<file path="config.mk">
export PLATFORM = asap7
export DESIGN_NAME = mem_arbiter
export DESIGN_NICKNAME = d
export VERILOG_FILES = /design/src/rtl/mem_arbiter.sv
export SDC_FILE = /design/constraint.sdc
export NUM_CORES = 1
export LEC_CHECK = 0
export BUFFER_PORTS_ARGS = -buffer_cell BUFx2_ASAP7_75t_R
export CORE_ASPECT_RATIO = 1.5
export CORE_UTILIZATION = 55
export CORNER = BC
export CTS_CLUSTER_SIZE = 10
export DETAILED_ROUTE_END_ITERATION = 10
export PLACE_DENSITY = 0.89
export SYNTH_ARGS = -nofsm -noshare
export SYNTH_HDL_FRONTEND = slang
export SYNTH_SLANG_ARGS = --single-unit
</file>
<file path="constraint.sdc">
# times in ps, capacitances in fF
create_clock -name clk -period 470 [get_ports clk]
set_input_delay 47 -clock clk [delete_from_list [all_inputs] [get_ports clk]]
set_output_delay 47 -clock clk [all_outputs]
set_load 1 [all_outputs]
</file>
<file path="src/rtl/mem_arbiter.sv">
// Arbitrates a single-port memory bus between instruction fetch (IF) and load/store (D).
// One access at a time, D-first with a bounded D streak, and a per-access timeout.
module mem_arbiter #(
    parameter int unsigned TIMEOUT      = 255,
    parameter int unsigned MAX_D_STREAK = 4
) (
    input  logic        clk,
    input  logic        rst_n,
    input  logic        if_req_i,
    input  logic [31:0] if_addr_i,
    output logic [31:0] if_rdata_o,
    output logic        if_valid_o,
    output logic        if_err_o,
    input  logic        d_req_i,
    input  logic        d_we_i,
    input  logic [3:0]  d_sel_i,
    input  logic [31:0] d_addr_i,
    input  logic [31:0] d_wdata_i,
    output logic [31:0] d_rdata_o,
    output logic        d_valid_o,
    output logic        d_err_o,
    output logic        hold_o,
    output logic        bus_req_o,
    output logic        bus_we_o,
    output logic [3:0]  bus_sel_o,
    output logic [31:0] bus_addr_o,
    output logic [31:0] bus_wdata_o,
    input  logic [31:0] bus_rdata_i,
    input  logic        bus_ack_i
);

    localparam int TW = $clog2(TIMEOUT + 1);
    localparam int SW = $clog2(MAX_D_STREAK + 1);

    // Handshake: each requester holds req (level) until its 1-cycle valid pulse;
    // the bus holds bus_req_o and all bus_* fields stable until bus_ack_i or timeout.
    typedef enum logic {
        IDLE = 1'b0,
        BUSY = 1'b1
    } state_t;

    state_t         state;
    state_t         state_next;
    logic [TW-1:0]  tmo;
    logic [SW-1:0]  streak;
    logic           owner_d;
    logic           if_elig;
    logic           d_elig;
    logic           grant_if;
    logic           grant_d;
    logic           done;
    logic           timed_out;
    logic [31:0]    result;

    // A requester whose completion pulse is visible this cycle is not re-granted.
    assign if_elig = if_req_i & ~if_valid_o;
    assign d_elig  = d_req_i & ~d_valid_o;
    assign hold_o  = d_req_i & ~d_valid_o;
    assign result  = (timed_out || bus_we_o) ? 32'h0 : bus_rdata_i;

    always_ff @(posedge clk or negedge rst_n) begin
        if (!rst_n) begin
            state <= IDLE;
        end else begin
            state <= state_next;
        end
    end

    always_comb begin
        state_next = state;
        grant_if   = 1'b0;
        grant_d    = 1'b0;
        done       = 1'b0;
        timed_out  = 1'b0;
        case (state)
            IDLE: begin
                if (if_elig && (!d_elig || streak == SW'(MAX_D_STREAK))) begin
                    grant_if = 1'b1;
                end else if (d_elig) begin
                    grant_d = 1'b1;
                end
                if (grant_if || grant_d) begin
                    state_next = BUSY;
                end
            end
            BUSY: begin
                // An ack arriving on the last allowed cycle still counts as success.
                if (bus_ack_i) begin
                    done = 1'b1;
                end else if (tmo == TW'(TIMEOUT - 1)) begin
                    done      = 1'b1;
                    timed_out = 1'b1;
                end
                if (done) begin
                    state_next = IDLE;
                end
            end
            default: state_next = IDLE;
        endcase
    end

    always_ff @(posedge clk or negedge rst_n) begin
        if (!rst_n) begin
            tmo         <= '0;
            streak      <= '0;
            owner_d     <= 1'b0;
            bus_req_o   <= 1'b0;
            bus_we_o    <= 1'b0;
            bus_sel_o   <= 4'h0;
            bus_addr_o  <= 32'h0;
            bus_wdata_o <= 32'h0;
            if_rdata_o  <= 32'h0;
            if_valid_o  <= 1'b0;
            if_err_o    <= 1'b0;
            d_rdata_o   <= 32'h0;
            d_valid_o   <= 1'b0;
            d_err_o     <= 1'b0;
        end else begin
            if_valid_o <= 1'b0;
            if_err_o   <= 1'b0;
            d_valid_o  <= 1'b0;
            d_err_o    <= 1'b0;

            if (grant_if || grant_d) begin
                owner_d     <= grant_d;
                bus_req_o   <= 1'b1;
                bus_we_o    <= grant_d & d_we_i;
                bus_sel_o   <= (grant_d && d_we_i) ? d_sel_i : 4'hF;
                bus_addr_o  <= grant_d ? d_addr_i : if_addr_i;
                bus_wdata_o <= grant_d ? d_wdata_i : 32'h0;
                tmo         <= '0;
            end

            if (grant_if) begin
                streak <= '0;
            end else if (grant_d) begin
                // The streak only measures D grants that actually made IF wait.
                if (!if_req_i) begin
                    streak <= '0;
                end else if (streak != SW'(MAX_D_STREAK)) begin
                    streak <= streak + 1'b1;
                end
            end

            if (state == BUSY) begin
                if (done) begin
                    bus_req_o <= 1'b0;
                    if (owner_d) begin
                        d_valid_o <= 1'b1;
                        d_err_o   <= timed_out;
                        d_rdata_o <= result;
                    end else begin
                        if_valid_o <= 1'b1;
                        if_err_o   <= timed_out;
                        if_rdata_o <= result;
                    end
                end else begin
                    tmo <= tmo + 1'b1;
                end
            end
        end
    end

endmodule

</file>
<file path="asap7_excerpts/config.mk">
# From asap7/config.mk (excerpt)
# A value set with ?= is a default, which the design's own settings replace.
export DONT_USE_CELLS          = *x1p*_ASAP7* *xp*_ASAP7*
export DONT_USE_CELLS          += SDF* ICG*
export MIN_ROUTING_LAYER       ?= M2
export MIN_CLK_ROUTING_LAYER   ?= M4
export MAX_ROUTING_LAYER       ?= M7
</file>
<file path="asap7_excerpts/tech.lef">
# From asap7/lef/asap7_tech_1x_201209.lef (excerpt)
LAYER M2
  TYPE ROUTING ;
  DIRECTION HORIZONTAL ;
  WIDTH 0.018 ;
  PITCH 0.045 0.036 ;
END M2
LAYER M3
  TYPE ROUTING ;
  DIRECTION VERTICAL ;
  PITCH 0.036 ;
  WIDTH 0.018 ;
END M3
LAYER M4
  TYPE ROUTING ;
  DIRECTION HORIZONTAL ;
  PITCH 0.048 ;
  WIDTH 0.024 ;
END M4
LAYER M5
  TYPE ROUTING ;
  DIRECTION VERTICAL ;
  PITCH 0.048 ;
  WIDTH 0.024 ;
END M5
LAYER M6
  TYPE ROUTING ;
  DIRECTION HORIZONTAL ;
  PITCH 0.064 ;
  WIDTH 0.032 ;
END M6
LAYER M7
  TYPE ROUTING ;
  DIRECTION VERTICAL ;
  PITCH 0.064 ;
  WIDTH 0.032 ;
  TYPE ROUTING ;
  DIRECTION VERTICAL ;
END M7
# From asap7/lef/asap7sc7p5t_28_R_1x_220121a.lef (excerpt)
SITE asap7sc7p5t
  CLASS CORE ;
  SIZE 0.054 BY 0.270 ;
END asap7sc7p5t
</file>
<file path="asap7_excerpts/setRC.tcl">
# From asap7/setRC.tcl (excerpt)
# kohm/um and fF/um, for estimates until the routed wires are extracted.
set_layer_rc -layer M2 -resistance 4.62311E-02 -capacitance 1.84542E-01
set_layer_rc -layer M3 -resistance 3.63251E-02 -capacitance 1.53955E-01
set_layer_rc -layer M4 -resistance 2.03083E-02 -capacitance 1.89434E-01
set_layer_rc -layer M5 -resistance 1.93005E-02 -capacitance 1.71593E-01
set_layer_rc -layer M6 -resistance 1.18619E-02 -capacitance 1.76146E-01
set_layer_rc -layer M7 -resistance 1.25311E-02 -capacitance 1.47030E-01
set_wire_rc -signal -resistance 3.23151E-02 -capacitance 1.73323E-01
set_wire_rc -clock -resistance 5.13971E-02 -capacitance 1.44549E-01
</file>
<file path="asap7_excerpts/cells.lib">
/* Excerpt of the cell library that the flow read, with its values unchanged. It holds, for a
   selection of cell families, the type with the most instances after synthesis (run 1). Some cells
   of the worst setup path after synthesis (run 1) are included. Some of that path's arcs have their
   delay table, in full. Of an arc's conditions, only those that set its delay on the path are kept.
   Units and nominal conditions, the same in each file, are given once. Other cells, attributes and
   tables are omitted. */
/* asap7/lib/NLDM/asap7sc7p5t_AO_RVT_FF_nldm_211120.lib.gz */
library (asap7sc7p5t_AO_RVT_FF_nldm_211120) {
  delay_model : table_lookup;
  capacitive_load_unit (1,ff);
  leakage_power_unit : "1pW";
  time_unit : "1ps";
  voltage_unit : "1V";
  nom_temperature : 0;
  nom_voltage : 0.77;
  operating_conditions (PVT_0P77V_0C) {
    process : 1;
    temperature : 0;
    voltage : 0.77;
  }
  lu_table_template (delay_template_7x7_x1) {
    variable_1 : input_net_transition;
    variable_2 : total_output_net_capacitance;
  }
  cell (AO21x1_ASAP7_75t_R) {
    area : 0.08748;
    leakage_power () {
      value : 82.0151;
    }
    pin (Y) {
      direction : output;
      function : "(A1 * A2) + (B)";
    }
    pin (A1) {
      direction : input;
      capacitance : 0.620008;
    }
    pin (A2) {
      direction : input;
      capacitance : 0.634173;
    }
    pin (B) {
      direction : input;
      capacitance : 0.634463;
    }
  }
  cell (AO22x2_ASAP7_75t_R) {
    area : 0.1458;
    pin (Y) {
      direction : output;
      function : "(A1 * A2) + (B1 * B2)";
      timing () {
        related_pin : "A2";
        timing_sense : positive_unate;
        timing_type : combinational;
        when : "(A1 * !B1 * B2)";
        cell_fall (delay_template_7x7_x1) {
          index_1 ("5, 10, 20, 40, 80, 160, 320");
          index_2 ("1.44, 2.88, 5.76, 11.52, 23.04, 46.08, 92.16");
          values ( \
            "18.6396, 21.1547, 25.3028, 32.551, 46.1926, 73.0182, 126.509", \
            "19.7787, 22.2858, 26.4425, 33.723, 47.3712, 74.196, 127.685", \
            "22.0403, 24.5384, 28.6781, 35.8588, 49.4978, 76.3142, 129.798", \
            "25.7284, 28.3092, 32.5235, 39.8767, 53.5751, 80.4097, 133.888", \
            "31.2185, 33.9721, 38.3532, 45.8211, 59.6102, 86.5007, 139.993", \
            "39.3826, 42.3197, 46.9387, 54.5775, 68.4304, 95.3977, 148.972", \
            "51.2522, 54.545, 59.5491, 67.5704, 81.7158, 108.709, 162.355" \
          );
        }
      }
    }
    pin (A1) {
      direction : input;
      capacitance : 0.572704;
    }
    pin (A2) {
      direction : input;
      capacitance : 0.622443;
    }
    pin (B1) {
      direction : input;
      capacitance : 0.609381;
    }
    pin (B2) {
      direction : input;
      capacitance : 0.648766;
    }
  }
}
/* asap7/lib/NLDM/asap7sc7p5t_INVBUF_RVT_FF_nldm_220122.lib.gz */
library (asap7sc7p5t_INVBUF_RVT_FF_nldm_211120) {
  lu_table_template (delay_template_7x7_x1) {
    variable_1 : input_net_transition;
    variable_2 : total_output_net_capacitance;
  }
  cell (BUFx2_ASAP7_75t_R) {
    area : 0.0729;
    leakage_power () {
      value : 86.9786;
    }
    pin (Y) {
      direction : output;
      function : "A";
    }
    pin (A) {
      direction : input;
      capacitance : 0.577042;
    }
  }
  cell (BUFx6f_ASAP7_75t_R) {
    area : 0.1458;
    pin (Y) {
      direction : output;
      function : "A";
      timing () {
        related_pin : "A";
        timing_sense : positive_unate;
        timing_type : combinational;
        cell_fall (delay_template_7x7_x1) {
          index_1 ("5, 10, 20, 40, 80, 160, 320");
          index_2 ("2.88, 5.76, 11.52, 23.04, 46.08, 92.16, 184.32");
          values ( \
            "11.6621, 13.293, 16.0337, 20.8956, 30.1405, 48.369, 84.7359", \
            "13.3651, 14.9841, 17.745, 22.5971, 31.841, 50.0699, 86.4332", \
            "16.4406, 18.0847, 20.795, 25.6444, 34.9128, 53.1437, 89.5148", \
            "20.8547, 22.59, 25.426, 30.38, 39.6808, 57.9089, 94.2168", \
            "27.0463, 28.9333, 31.9833, 37.1106, 46.4456, 64.7215, 101.006", \
            "35.7222, 37.8226, 41.1084, 46.4533, 55.8543, 74.0139, 110.301", \
            "48.2373, 50.5824, 54.2681, 60.1279, 69.7688, 87.9994, 124.265" \
          );
        }
      }
    }
    pin (A) {
      direction : input;
      capacitance : 1.33316;
    }
  }
  cell (INVx1_ASAP7_75t_R) {
    area : 0.04374;
    leakage_power () {
      value : 32.6162;
    }
    pin (Y) {
      direction : output;
      function : "!A";
    }
    pin (A) {
      direction : input;
      capacitance : 0.683716;
    }
  }
}
/* asap7/lib/NLDM/asap7sc7p5t_SIMPLE_RVT_FF_nldm_211120.lib.gz */
library (asap7sc7p5t_SIMPLE_RVT_FF_nldm_250407) {
  cell (NAND2x1_ASAP7_75t_R) {
    area : 0.08748;
    cell_leakage_power : 73.0228;
    leakage_power () {
      value : 73.0228;
    }
    pin (Y) {
      direction : output;
      function : "(!A) + (!B)";
    }
    pin (A) {
      direction : input;
      capacitance : 1.07898;
    }
    pin (B) {
      direction : input;
      capacitance : 1.08055;
    }
  }
}
/* asap7/lib/NLDM/asap7sc7p5t_SEQ_RVT_FF_nldm_220123.lib */
library (asap7sc7p5t_SEQ_RVT_FF_nldm_220123) {
  cell (DFFASRHQNx1_ASAP7_75t_R) {
    area : 0.37908;
    leakage_power () {
      value : 190.671;
    }
    pin (QN) {
      direction : output;
      function : "IQN";
    }
    pin (CLK) {
      direction : input;
      capacitance : 0.503152;
    }
    pin (D) {
      direction : input;
      capacitance : 0.623429;
    }
    pin (RESETN) {
      direction : input;
      capacitance : 0.802909;
    }
    pin (SETN) {
      direction : input;
      capacitance : 1.16446;
    }
    ff (IQN,IQNN) {
      clear : "!SETN";
      clocked_on : "CLK";
      next_state : "!D";
      preset : "!RESETN";
    }
  }
}
</file>
=== Word-level counts from Yosys, hierarchy flattened ===
Cells that the tools add are included.

* Register bits: 151
* Latch bits: 0
* Bits in writable memories: 0
* Bits in read-only memories: 0
* Input port bits: 138
* Output and inout port bits: 139
* Word-level logic and storage cells: 81
* Memories: 0

* Add/sub/neg operators: 2
* Multiply operators: 0
* Divide/modulo/power cells: 0
* Magnitude comparators: 0
* Equal/unequal tests: 4
* Shift-type cells: 0
* Multiplexer cells: 42
* Bitwise logic cells: 7
* Reductions and logical operators: 11

{| class="wikitable"
|+ Operators by type and width
! kind !! number
|-
| $mux W32 || 3
|-
| $mux W1 || 30
|-
| $mux W8 || 3
|-
| $mux W3 || 4
|-
| $add A8 B1 Y8 const B || 1
|-
| $eq A8 B8 Y1 const B || 1
|-
| $reduce_and A3 Y1 || 2
|-
| $logic_or A1 B1 Y1 || 4
|-
| $mux W4 || 1
|-
| $not A1 Y1 || 4
|-
| $add A3 B1 Y3 const B || 1
|-
| $and A1 B1 Y1 || 3
|-
| $eq A3 B3 Y1 const B || 1
|-
| $ne A3 B1 Y1 const B || 1
|-
| $ne A3 B3 Y1 const B || 1
|-
| $logic_and A1 B1 Y1 || 2
|-
| $pmux W1 S2 || 1
|-
| $reduce_and A2 Y1 || 1
|-
| $reduce_bool A2 Y1 || 1
|-
| $logic_not A1 Y1 || 1
|}

=== Logic depth before layout (Yosys ltp) ===
Gate-level depths: netlist (run 1).

* Depth after elaboration: 12
* Mapped depth: 7
* Depth with buffers taken out: 5

=== Worst setup path after synthesis (run 1) ===
No wires, ideal clock.

* Path type: reg2reg
* Start point: register tmo[2]
* End point: register if_rdata_o[22]
* Setup time: 5.3 ps
* Arrival: 197.5 ps
* Data required time: 464.7 ps
* Path slack: 267.3 ps
* Cell stages (with the launch flop): 7
* Buffers on the path: 2
* Clock period less this slack: 202.7 ps
* Path through: DFFASRHQNx1 -> OR4x2 -> OR5x1 -> BUFx6f -> AO21x2 -> BUFx6f -> AO22x2

* Longest elaborated chain between the ends: 6
* Elaborated cells between the ends (all ways): 10
* Classes of those cells: 1 x eq/ne; 7 x mux; 2 x reduce/logical

{| class="wikitable"
|+ RTL lines
! what !! RTL line !! text
|-
| start, declared || 44 || <nowiki>logic [TW-1:0] tmo;</nowiki>
|-
| start signal, assigned || 158 || <nowiki>tmo <= tmo + 1'b1;</nowiki>
|-
| $eq A8 B8 Y1 * || 90 || <nowiki>end else if (tmo == TW'(TIMEOUT - 1)) begin</nowiki>
|-
| $mux W1 * || 90 ||
|-
| $mux W1 || 88 || <nowiki>if (bus_ack_i) begin</nowiki>
|-
| $mux W1 || 75 || <nowiki>case (state)</nowiki>
|-
| $mux W1 / $logic_or A1 B1 Y1 (equally long branches) || 75, 59 ||
|-
| $reduce_and A3 Y1 (no line) / $mux W32 (equally long branches) || - ||
|-
| end signal, assigned || 155 || <nowiki>if_rdata_o <= result;</nowiki>
|-
| end, declared || 11 || <nowiki>output logic [31:0] if_rdata_o,</nowiki>
|}

Mark *: on every way between the ends. The rest lies on a longest branch, timed or not. The select of a mux whose other input is x is not followed.
A chain may end at the register's enable or synchronous reset.

=== Worst setup path after layout (run 1) ===
* Start point: register streak[1]
* End point: register bus_we_o

* Longest elaborated chain between the ends: 7
* Elaborated cells between the ends (all ways): 11
* Classes of those cells: 1 x eq/ne; 6 x mux; 1 x bitwise; 3 x reduce/logical

{| class="wikitable"
|+ RTL lines
! what !! RTL line !! text
|-
| start, declared || 45 || <nowiki>logic [SW-1:0] streak;</nowiki>
|-
| start signal, assigned || 141 || <nowiki>streak <= streak + 1'b1;</nowiki>
|-
| $eq A3 B3 Y1 * || 77 || <nowiki>if (if_elig && (!d_elig || streak == SW'(MAX_D_STREAK))) begin</nowiki>
|-
| $logic_or A1 B1 Y1 * || 77 ||
|-
| $logic_and A1 B1 Y1 * || 77 ||
|-
| $mux W1 || 77 ||
|-
| $mux W1 (2 in a row) || 75 ||
|-
| $and A1 B1 Y1 / $logic_or A1 B1 Y1 (equally long branches) || 127, 124 ||
|-
| end signal, assigned || 127 || <nowiki>bus_we_o <= grant_d & d_we_i;</nowiki>
|-
| end, declared || 24 || <nowiki>output logic bus_we_o,</nowiki>
|}

Marks and branches as above.

=== The excerpt's cells in the synthesized netlist (run 1) ===
{| class="wikitable"
|+ Cells by type
! cell !! number !! area (um^2)
|-
| INVx1 || 160 || 6.998
|-
| DFFASRHQNx1 || 151 || 57.241
|-
| AO21x1 || 46 || 4.024
|-
| BUFx2 || 38 || 2.770
|-
| NAND2x1 || 37 || 3.237
|-
| AO22x2 || 29 || 4.228
|-
| BUFx6f || 7 || 1.021
|-
| other types (22) || 181 || 20.791
|-
| total || 649 || 100.310
|}

=== Cell delays on the worst setup path before layout (run 1) ===
No wires, ideal clock.

* Path type: reg2reg
* Launch clock arrival: 0.0 ps

{| class="wikitable"
|+ Arc by arc
! cell !! arc !! edges !! input transition (ps) !! fanout !! output load (fF) !! arc delay (ps)
|-
| DFFASRHQNx1 || CLK->QN || rise->fall || 0.0 || 5 || 3.69 || 47.9
|-
| OR4x2 || A->Y || fall->fall || 30.7 || 4 || 2.80 || 37.7
|-
| OR5x1 || E->Y || fall->fall || 15.9 || 1 || 1.33 || 35.9
|-
| BUFx6f || A->Y || fall->fall || 14.8 || 7 || 6.03 || 16.6
|-
| AO21x2 || A2->Y || fall->fall || 8.7 || 6 || 5.34 || 23.7
|-
| BUFx6f || A->Y || fall->fall || 17.5 || 10 || 6.29 || 17.6
|-
| AO22x2 || A2->Y || fall->fall || 9.0 || 1 || 0.62 || 18.1
|}

* Arrival: 197.5 ps
* Data required time: 464.7 ps
* Path slack: 267.3 ps

==> results of run 1 <==
stage by stage:
step / utilization / instance area, µm² / hold WS, ps / setup slack (ps) / std cells
floorplan: - / 106.9 / 30.10 / 267.3 / 799
global placement: 0.7165 / 127.2 / 37.85 / 221.2 / 1156
detailed placement: 0.7165 / 127.2 / 38.02 / 218.3 / 1156
CTS: 0.7827 / 139.0 / 0.02027 / 224.1 / 1255
global route: 0.7835 / 139.1 / 4.331 / 210.3 / 1257
finish: 0.7835 / 139.1 / 4.588 / 214.0 / 1257
metal layers:
layer	routed length [µm]	vias to the layer above	global-route usage
M1	-	2940	-
M3	1274	784	0.2563
M5	155	2	0.04858
M7	0	-	0
M2	747	4325	0.2679
M6	0	2	0
M4	352	158	0.04417
worst paths after layout:
kind / end / slack [ps] / startpoint / depth (start not counted)
setup / recovery: bus_we_o$_DFFE_PN0P_ / 214 / streak[1]$_DFFE_PN0P_ / 4
hold / removal: bus_addr_o[20]$_DFFE_PN0P_ / 5 / rst_n / 2
setup reg to reg: bus_we_o$_DFFE_PN0P_ / 214 / streak[1]$_DFFE_PN0P_ / 4
hold reg to reg: d_rdata_o[26]$_DFFE_PN0P_ / 38 / d_rdata_o[26]$_DFFE_PN0P_ / 1
max in group asynchronous: bus_addr_o[11]$_DFFE_PN0P_ / 308 / rst_n / 3
min in group clk: d_err_o$_DFF_PN0_ / 5 / bus_ack_i / 3
area by class of cell:
cell class | count | area [µm²]
timing repair buffer | 351 | 25.69
tap | 120 | 3.499
inverter | 160 | 6.998
fill | 808 | 38.45
multi-input combinational | 292 | 32.24
clock inverter | 13 | 3.193
sequential | 151 | 57.24
tie | 151 | 6.605
clock buffer | 19 | 3.674
flip-flops by register name, summed over array words and instances (netlist names), 3 cells and up:
name and cells:
d_rdata_o 32, streak 3, bus_addr_o 32, tmo 8
bus_wdata_o 32, if_rdata_o 32, bus_sel_o 4
synthesized netlist by cell type (all sizes together):
cell type,instances
NOR3,1
INV,160
OR5,1
AO22,65
OAI21,34
AOI21,3
AND3,7
NAND3,1
AOI22,4
OR4,3
NOR2,7
OA31,1
OA211,3
OA21,35
AND2,3
AO32,32
OR2,2
DFFASRHQN,151
BUF,45
AO21,47
AO31,1
NAND2,37
OR3,2
TIEHI,1
AND4,3
power by group through the flow:
stage                     clock network (mW)  logic [mW]  registers, mW
after floorplan                            0       0.674          0.885
after global placement                     0       0.975          0.896
after detailed placement                   0       0.986          0.900
after CTS                              0.474        1.00          0.891
after global routing                   0.488        1.05          0.902
final                                  0.472        1.01          0.892
cells by family after synthesis:
logic type / synth area share
AOI/OAI and AO/OA: 0.2600
buffers and inverters: 0.1076
DFF: 0.5706
and+or+nand+nor: 0.06134
other: 0.0004360
==> summary.md, run 1 <==
| Metric | Value |
|---|---|
| Sw frac | 0.3599 |
| Vias in the first global route | 7818 |
| Design Power | 2.372 mW |
| Peak supply drop | 8.334 mV |
| Sink Count | 151 |
| Pre-antenna DRT Iters | 4 |
| Pins Over Slew Limit | 0 |
| Vias per cell | 6.532 |
| Commonest non-fill, non-tap cell in the layout | BUFx2 |
| Post-Syn Area | 100.3 µm² |
| Final setup fails | 0 |
| Startpoint Class | register |
| Top cell type's share of synthesized area | 0.5706 |
| Slowest CP cell | OA31x2 |
| Most frequent cells in the layout | BUFx2 (345), INVx1 (160), DFFASRHQNx1 (151), TIEHIx1 (151), AO21x1 (46) |
| Count of antenna-violating nets left after detailed routing | 0 |
| Slew headroom | 0.2559 |
| Setup Skew | 3.504 ps |
| Post_cts resized | 0 |
| Synth area leaders | DFFASRHQNx1 (57%), INVx1 (7.0%), AO22x1 (4.7%) |
| Ys Warns | 1 |
| First-pass GRT wire length | 3.894 mm |
| All-layer global routing usage | 0.1249 |
| Die area | 241.5 µm² |
| Ports | 277 |
| Number of library cell types mapped by synthesis | 29 |
| WL final | 2.529 mm |
| Clock latency at the later pin of the worst-skew pair | 61 ps |
| Routability Congestion | 0.5566 |
| Clock transition at the registers of the reported paths | 15 ps |
| NetSw | 0.8536 mW |
| Combinational fraction of design power | 0.425 |
| Buffers on Ports | 276 |
| Share of total power in the clock network | 0.199 |
| Die Width | 13.03 µm |
| Max cap viols | 0 |
| Cts hold-fix bufs | 67 |
| Core area | 177.6 µm² |
| 1st-iter DRT viols | 175 |
| Power Density | 17050 mW/mm² |
| CTS H-Tree Depth | 4 |
| Final period util | 0.5446 |
| Status | complete, no violations |
| Cell Chain, Critical Path | NAND2x1 > OA31x2 > AND3x1 > AO21x1 |
| DP HPWL | 1.711 mm |
| Dominant cell type by area after synthesis | DFFASRHQNx1 |
| CTS tree | done |
| Drt drc | 0 |
| Max incr delay on CP | 72 ps |
| Least-Margin Pin Slew | 238.1 ps |
| Area growth from synthesis to layout | 38.71% |
| Share of layout cells above drive strength 1 | 0.4046 |
| Row cnt | 60 |
| Crit path kind | register to register |
| Postcts setup bufs | 0 |
| Max clock buf depth | 2 |
| N_diodes | 0 |
| Avg Cell Area, Syn | 0.1546 µm² |
| CP arrival | 302 ps |
| DR WL/cell | 2.012 µm |
| Min Tclk post-route | 256.0 ps |
| LEAKAGE | 57.27 nW |
| Seq pwr share | 0.376 |
| WP buf/inv | 0 |
| Clock root cell | BUFx4 |
| WP data required | 516 ps |
| RSZ-0062 raised after global routing | false |
| Synth Register Bits | 151 |
| HP Class | primary input to async pin |
| Die Height | 18.54 µm |
| CTS Buf Count | 17 |
| Nets | 1262 |
| Initial core utilization | 0.5649 |
| Total grt overflow | 0 |
| Delay-heaviest family, CP | compound AO/OA/AOI/OAI gates |
| Crit. End Element | register |
| Int Power | 1.518 mW |
| Sequential area share after synthesis | 0.5706 |
| Largest net degree at the start of global routing | 74 |
| Final Hold Viols | 0 |
| Max FO, Critical Path | 66 |
| Max Fclk | 3.907 GHz |
| Setup TNS | 0 ps |
| Via Count | 8211 |
| Mapped Cells | 649 |
No activity file was read; power rests on OpenSTA's default activity.
==> run 2, diff against run 1 <==
CORE_UTILIZATION = 47   (was 55)
PLACE_DENSITY = 0.81   (was 0.89)
clock period = 210 ps   (was 470 ps; I/O delays follow)
==> run 2 against run 1 <==
Cell count increased by 25%. Largest cell class unchanged. Sequential share of layout area decreased by 5.5 points. Largest power group unchanged. Critical endpoint is now bus_sel_o[3]$_DFFE_PN0P_. Hold slack improved by 1.5 ps. Non-clock buffer count increased by 304. Total power increased by 140%. Clock skew increased by 0.43 ps. Worst setup slack got worse by 210 ps. Core utilization decreased by 1.3 points. Die area increased by 15%. Final area increased by 16%. Flip-flop and latch count unchanged. Clock power increased by 110%.
==> summary.md, run 2 (synthesized netlist as in run 1, its figures left out) <==
| Metric | Value |
|---|---|
| Status | complete, no violations (unchanged) |
| N_diodes | 0 (unchanged) |
| Max cap viols | 0 (unchanged) |
| Vias in the first global route | 8737 (was 7818) |
| Util after Layout | 0.7710 (was 0.7835) |
| Power Density | 35480 mW/mm² (was 17050 mW/mm²) |
| Area growth from synthesis to layout | 60.25% (was 38.71%) |
| Routability Congestion | 0.5816 (was 0.5566) |
| Die area | 277.1 µm² (was 241.5 µm²) |
| Final setup fails | 0 (unchanged) |
| Die Width | 13.93 µm (was 13.03 µm) |
| Row cnt | 65 (was 60) |
| Peak supply drop | 9.847 mV (was 8.334 mV) |
| Crit path kind | register to register (unchanged) |
| Finished Layout Cells | 1571 (was 1257) |
| First-pass GRT wire length | 4.420 mm (was 3.894 mm) |
| Share of layout cells above drive strength 1 | 0.5302 (was 0.4046) |
| Setup Skew | 3.933 ps (was 3.504 ps) |
| HP Class | primary input to register (was primary input to async pin) |
| WP data required | 258 ps (was 516 ps) |
| Total grt overflow | 0 (unchanged) |
| All-layer global routing usage | 0.1263 (was 0.1249) |
| CTS H-Tree Depth | 4 (unchanged) |
| DR WL/cell | 2.063 µm (was 2.012 µm) |
| Least-Margin Pin Slew | 146.7 ps (was 238.1 ps) |
| Clock root cell | BUFx4 (unchanged) |
| Max FO, Critical Path | 10 (was 66) |
| Die Height | 19.89 µm (was 18.54 µm) |
| Pre-antenna DRT Iters | 4 (unchanged) |
| WL final | 3.241 mm (was 2.529 mm) |
| DP HPWL | 1.824 mm (was 1.711 mm) |
| Crit. End Element | register (unchanged) |
| Count of antenna-violating nets left after detailed routing | 0 (unchanged) |
| Buffers on Ports | 276 (unchanged) |
| Most frequent cells in the layout | BUFx2 (622), INVx1 (160), DFFASRHQNx1 (151), TIEHIx1 (151), AO21x1 (46) (was BUFx2 (345), INVx1 (160), DFFASRHQNx1 (151), TIEHIx1 (151), AO21x1 (46)) |
| Startpoint Class | register (unchanged) |
| Slew headroom | 0.5416 (was 0.2559) |
| Nets | 1566 (was 1262) |
| CTS tree | done (unchanged) |
| Via Count | 10070 (was 8211) |
| Pins Over Slew Limit | 0 (unchanged) |
| Core area | 208.5 µm² (was 177.6 µm²) |
| LEAKAGE | 72.68 nW (was 57.27 nW) |
| Placed Instances | 1190 (was 1156) |
| Clock transition at the registers of the reported paths | 12 ps (was 15 ps) |
| M4 wire len | 448 µm (was 352 µm) |
| CP arrival | 256 ps (was 302 ps) |
| Worst setup slack after layout | 2.090 ps (was 214.0 ps) |
| Hold WS | 6.130 ps (was 4.588 ps) |
| Sink Count | 151 (unchanged) |
| Final Hold Viols | 0 (unchanged) |
| 1st-iter DRT viols | 305 (was 175) |
| Final period util | 0.9900 (was 0.5446) |
| Initial core utilization | 0.4811 (was 0.5649) |
| Max clock buf depth | 2 (unchanged) |
| Commonest non-fill, non-tap cell in the layout | BUFx2 (unchanged) |
| Vias per cell | 6.410 (was 6.532) |
| Largest net degree at the start of global routing | 54 (was 74) |
| Wire length on M2 | 870 µm (was 747 µm) |
| Min Tclk post-route | 207.9 ps (was 256.0 ps) |
| Max Fclk | 4.810 GHz (was 3.907 GHz) |
| Clock latency at the later pin of the worst-skew pair | 63 ps (was 61 ps) |
| M3 WL post-DR | 1.742 mm (was 1.274 mm) |
| Drt drc | 0 (unchanged) |
| Ports | 277 (unchanged) |
| Worst slack, placed | 5.106 ps (was 218.3 ps) |
| CTS Buf Count | 17 (unchanged) |
[run 2: changes by cell type in the layout (fill, tap and decap cells not counted), moves of 3 or more]
cell / change
BUFx2: +277
BUFx3: +13
BUFx6f: +12
CKINVDCx5p33: -3
CKINVDCx6p67: -5
INVx3: +5
[run 2: report_power, final]
part           internal, mW  total, mW  leakage (nW)  switching (mW)
logic                  1.38       2.69          51.4            1.31
clock network         0.541       1.01          4.44           0.467
registers              1.74       2.01          16.9           0.273
[run 2: final cells by class]
class	count	area, µm²
Clock buffer	19	3.776
Tie cell	151	6.605
Inverter	160	6.998
Clock inverter	13	1.137
Fill cell	772	47.75
Timing Repair Buffer	655	48.96
Tap cell	130	3.791
Sequential cell	151	57.24
Multi-Input combinational cell	292	32.24
[run 2: path summary, 6_finish.rpt]
path,startpoint,end,slack (ps),depth (start not counted)
worst max-delay path,d_valid_o$_DFF_PN0_,bus_sel_o[3]$_DFFE_PN0P_,2,6
worst min-delay path,if_addr_i[22],bus_addr_o[22]$_DFFE_PN0P_,6,5
worst max register to register,d_valid_o$_DFF_PN0_,bus_sel_o[3]$_DFFE_PN0P_,2,6
worst min register to register,d_rdata_o[22]$_DFFE_PN0P_,d_rdata_o[22]$_DFFE_PN0P_,38,1
max in group asynchronous,rst_n,if_rdata_o[4]$_DFFE_PN0P_,134,5
min in group asynchronous,rst_n,bus_addr_o[12]$_DFFE_PN0P_,9,5
[run 2: through the flow]
step | cell area, µm² | power, mW | setup TNS (ps)
after floorplan | 106.9 | 3.490 | 0
after global placement | 130.3 | 4.275 | 0
after detailed placement | 130.3 | 4.302 | 0
after CTS | 153.3 | 5.525 | 0
after global routing | 160.7 | 5.847 | -2.630
final | 160.7 | 5.703 | 0
[run 2: critical path: stages, from the launching register on]
cell,delay (ps)
DFFASRHQNx1,51
NAND2x1,20
INVx1,14
OA31x2,37
AND3x1,33
AOI22x1,17
BUFx2,18
[run 2: repair_timing]
action / in CTS / in global routing
resized for setup: 0 / 1
endpoints found under the setup margin: 5 / 30
hold buffers: 246 / 101
setup buffers: 1 / 1
endpoints found under the hold margin: 180 / 41
pin swaps: 0 / 3
[run 2: metal layers]
layer,share of wire,track usage,vias to the layer above
M3,0.54,0.2818,1098
M6,0.00031,0,2
M7,0.00062,0,-
M4,0.14,0.04578,199
M1,-,-,3548
M5,0.054,0.04592,2
M2,0.27,0.2411,5221
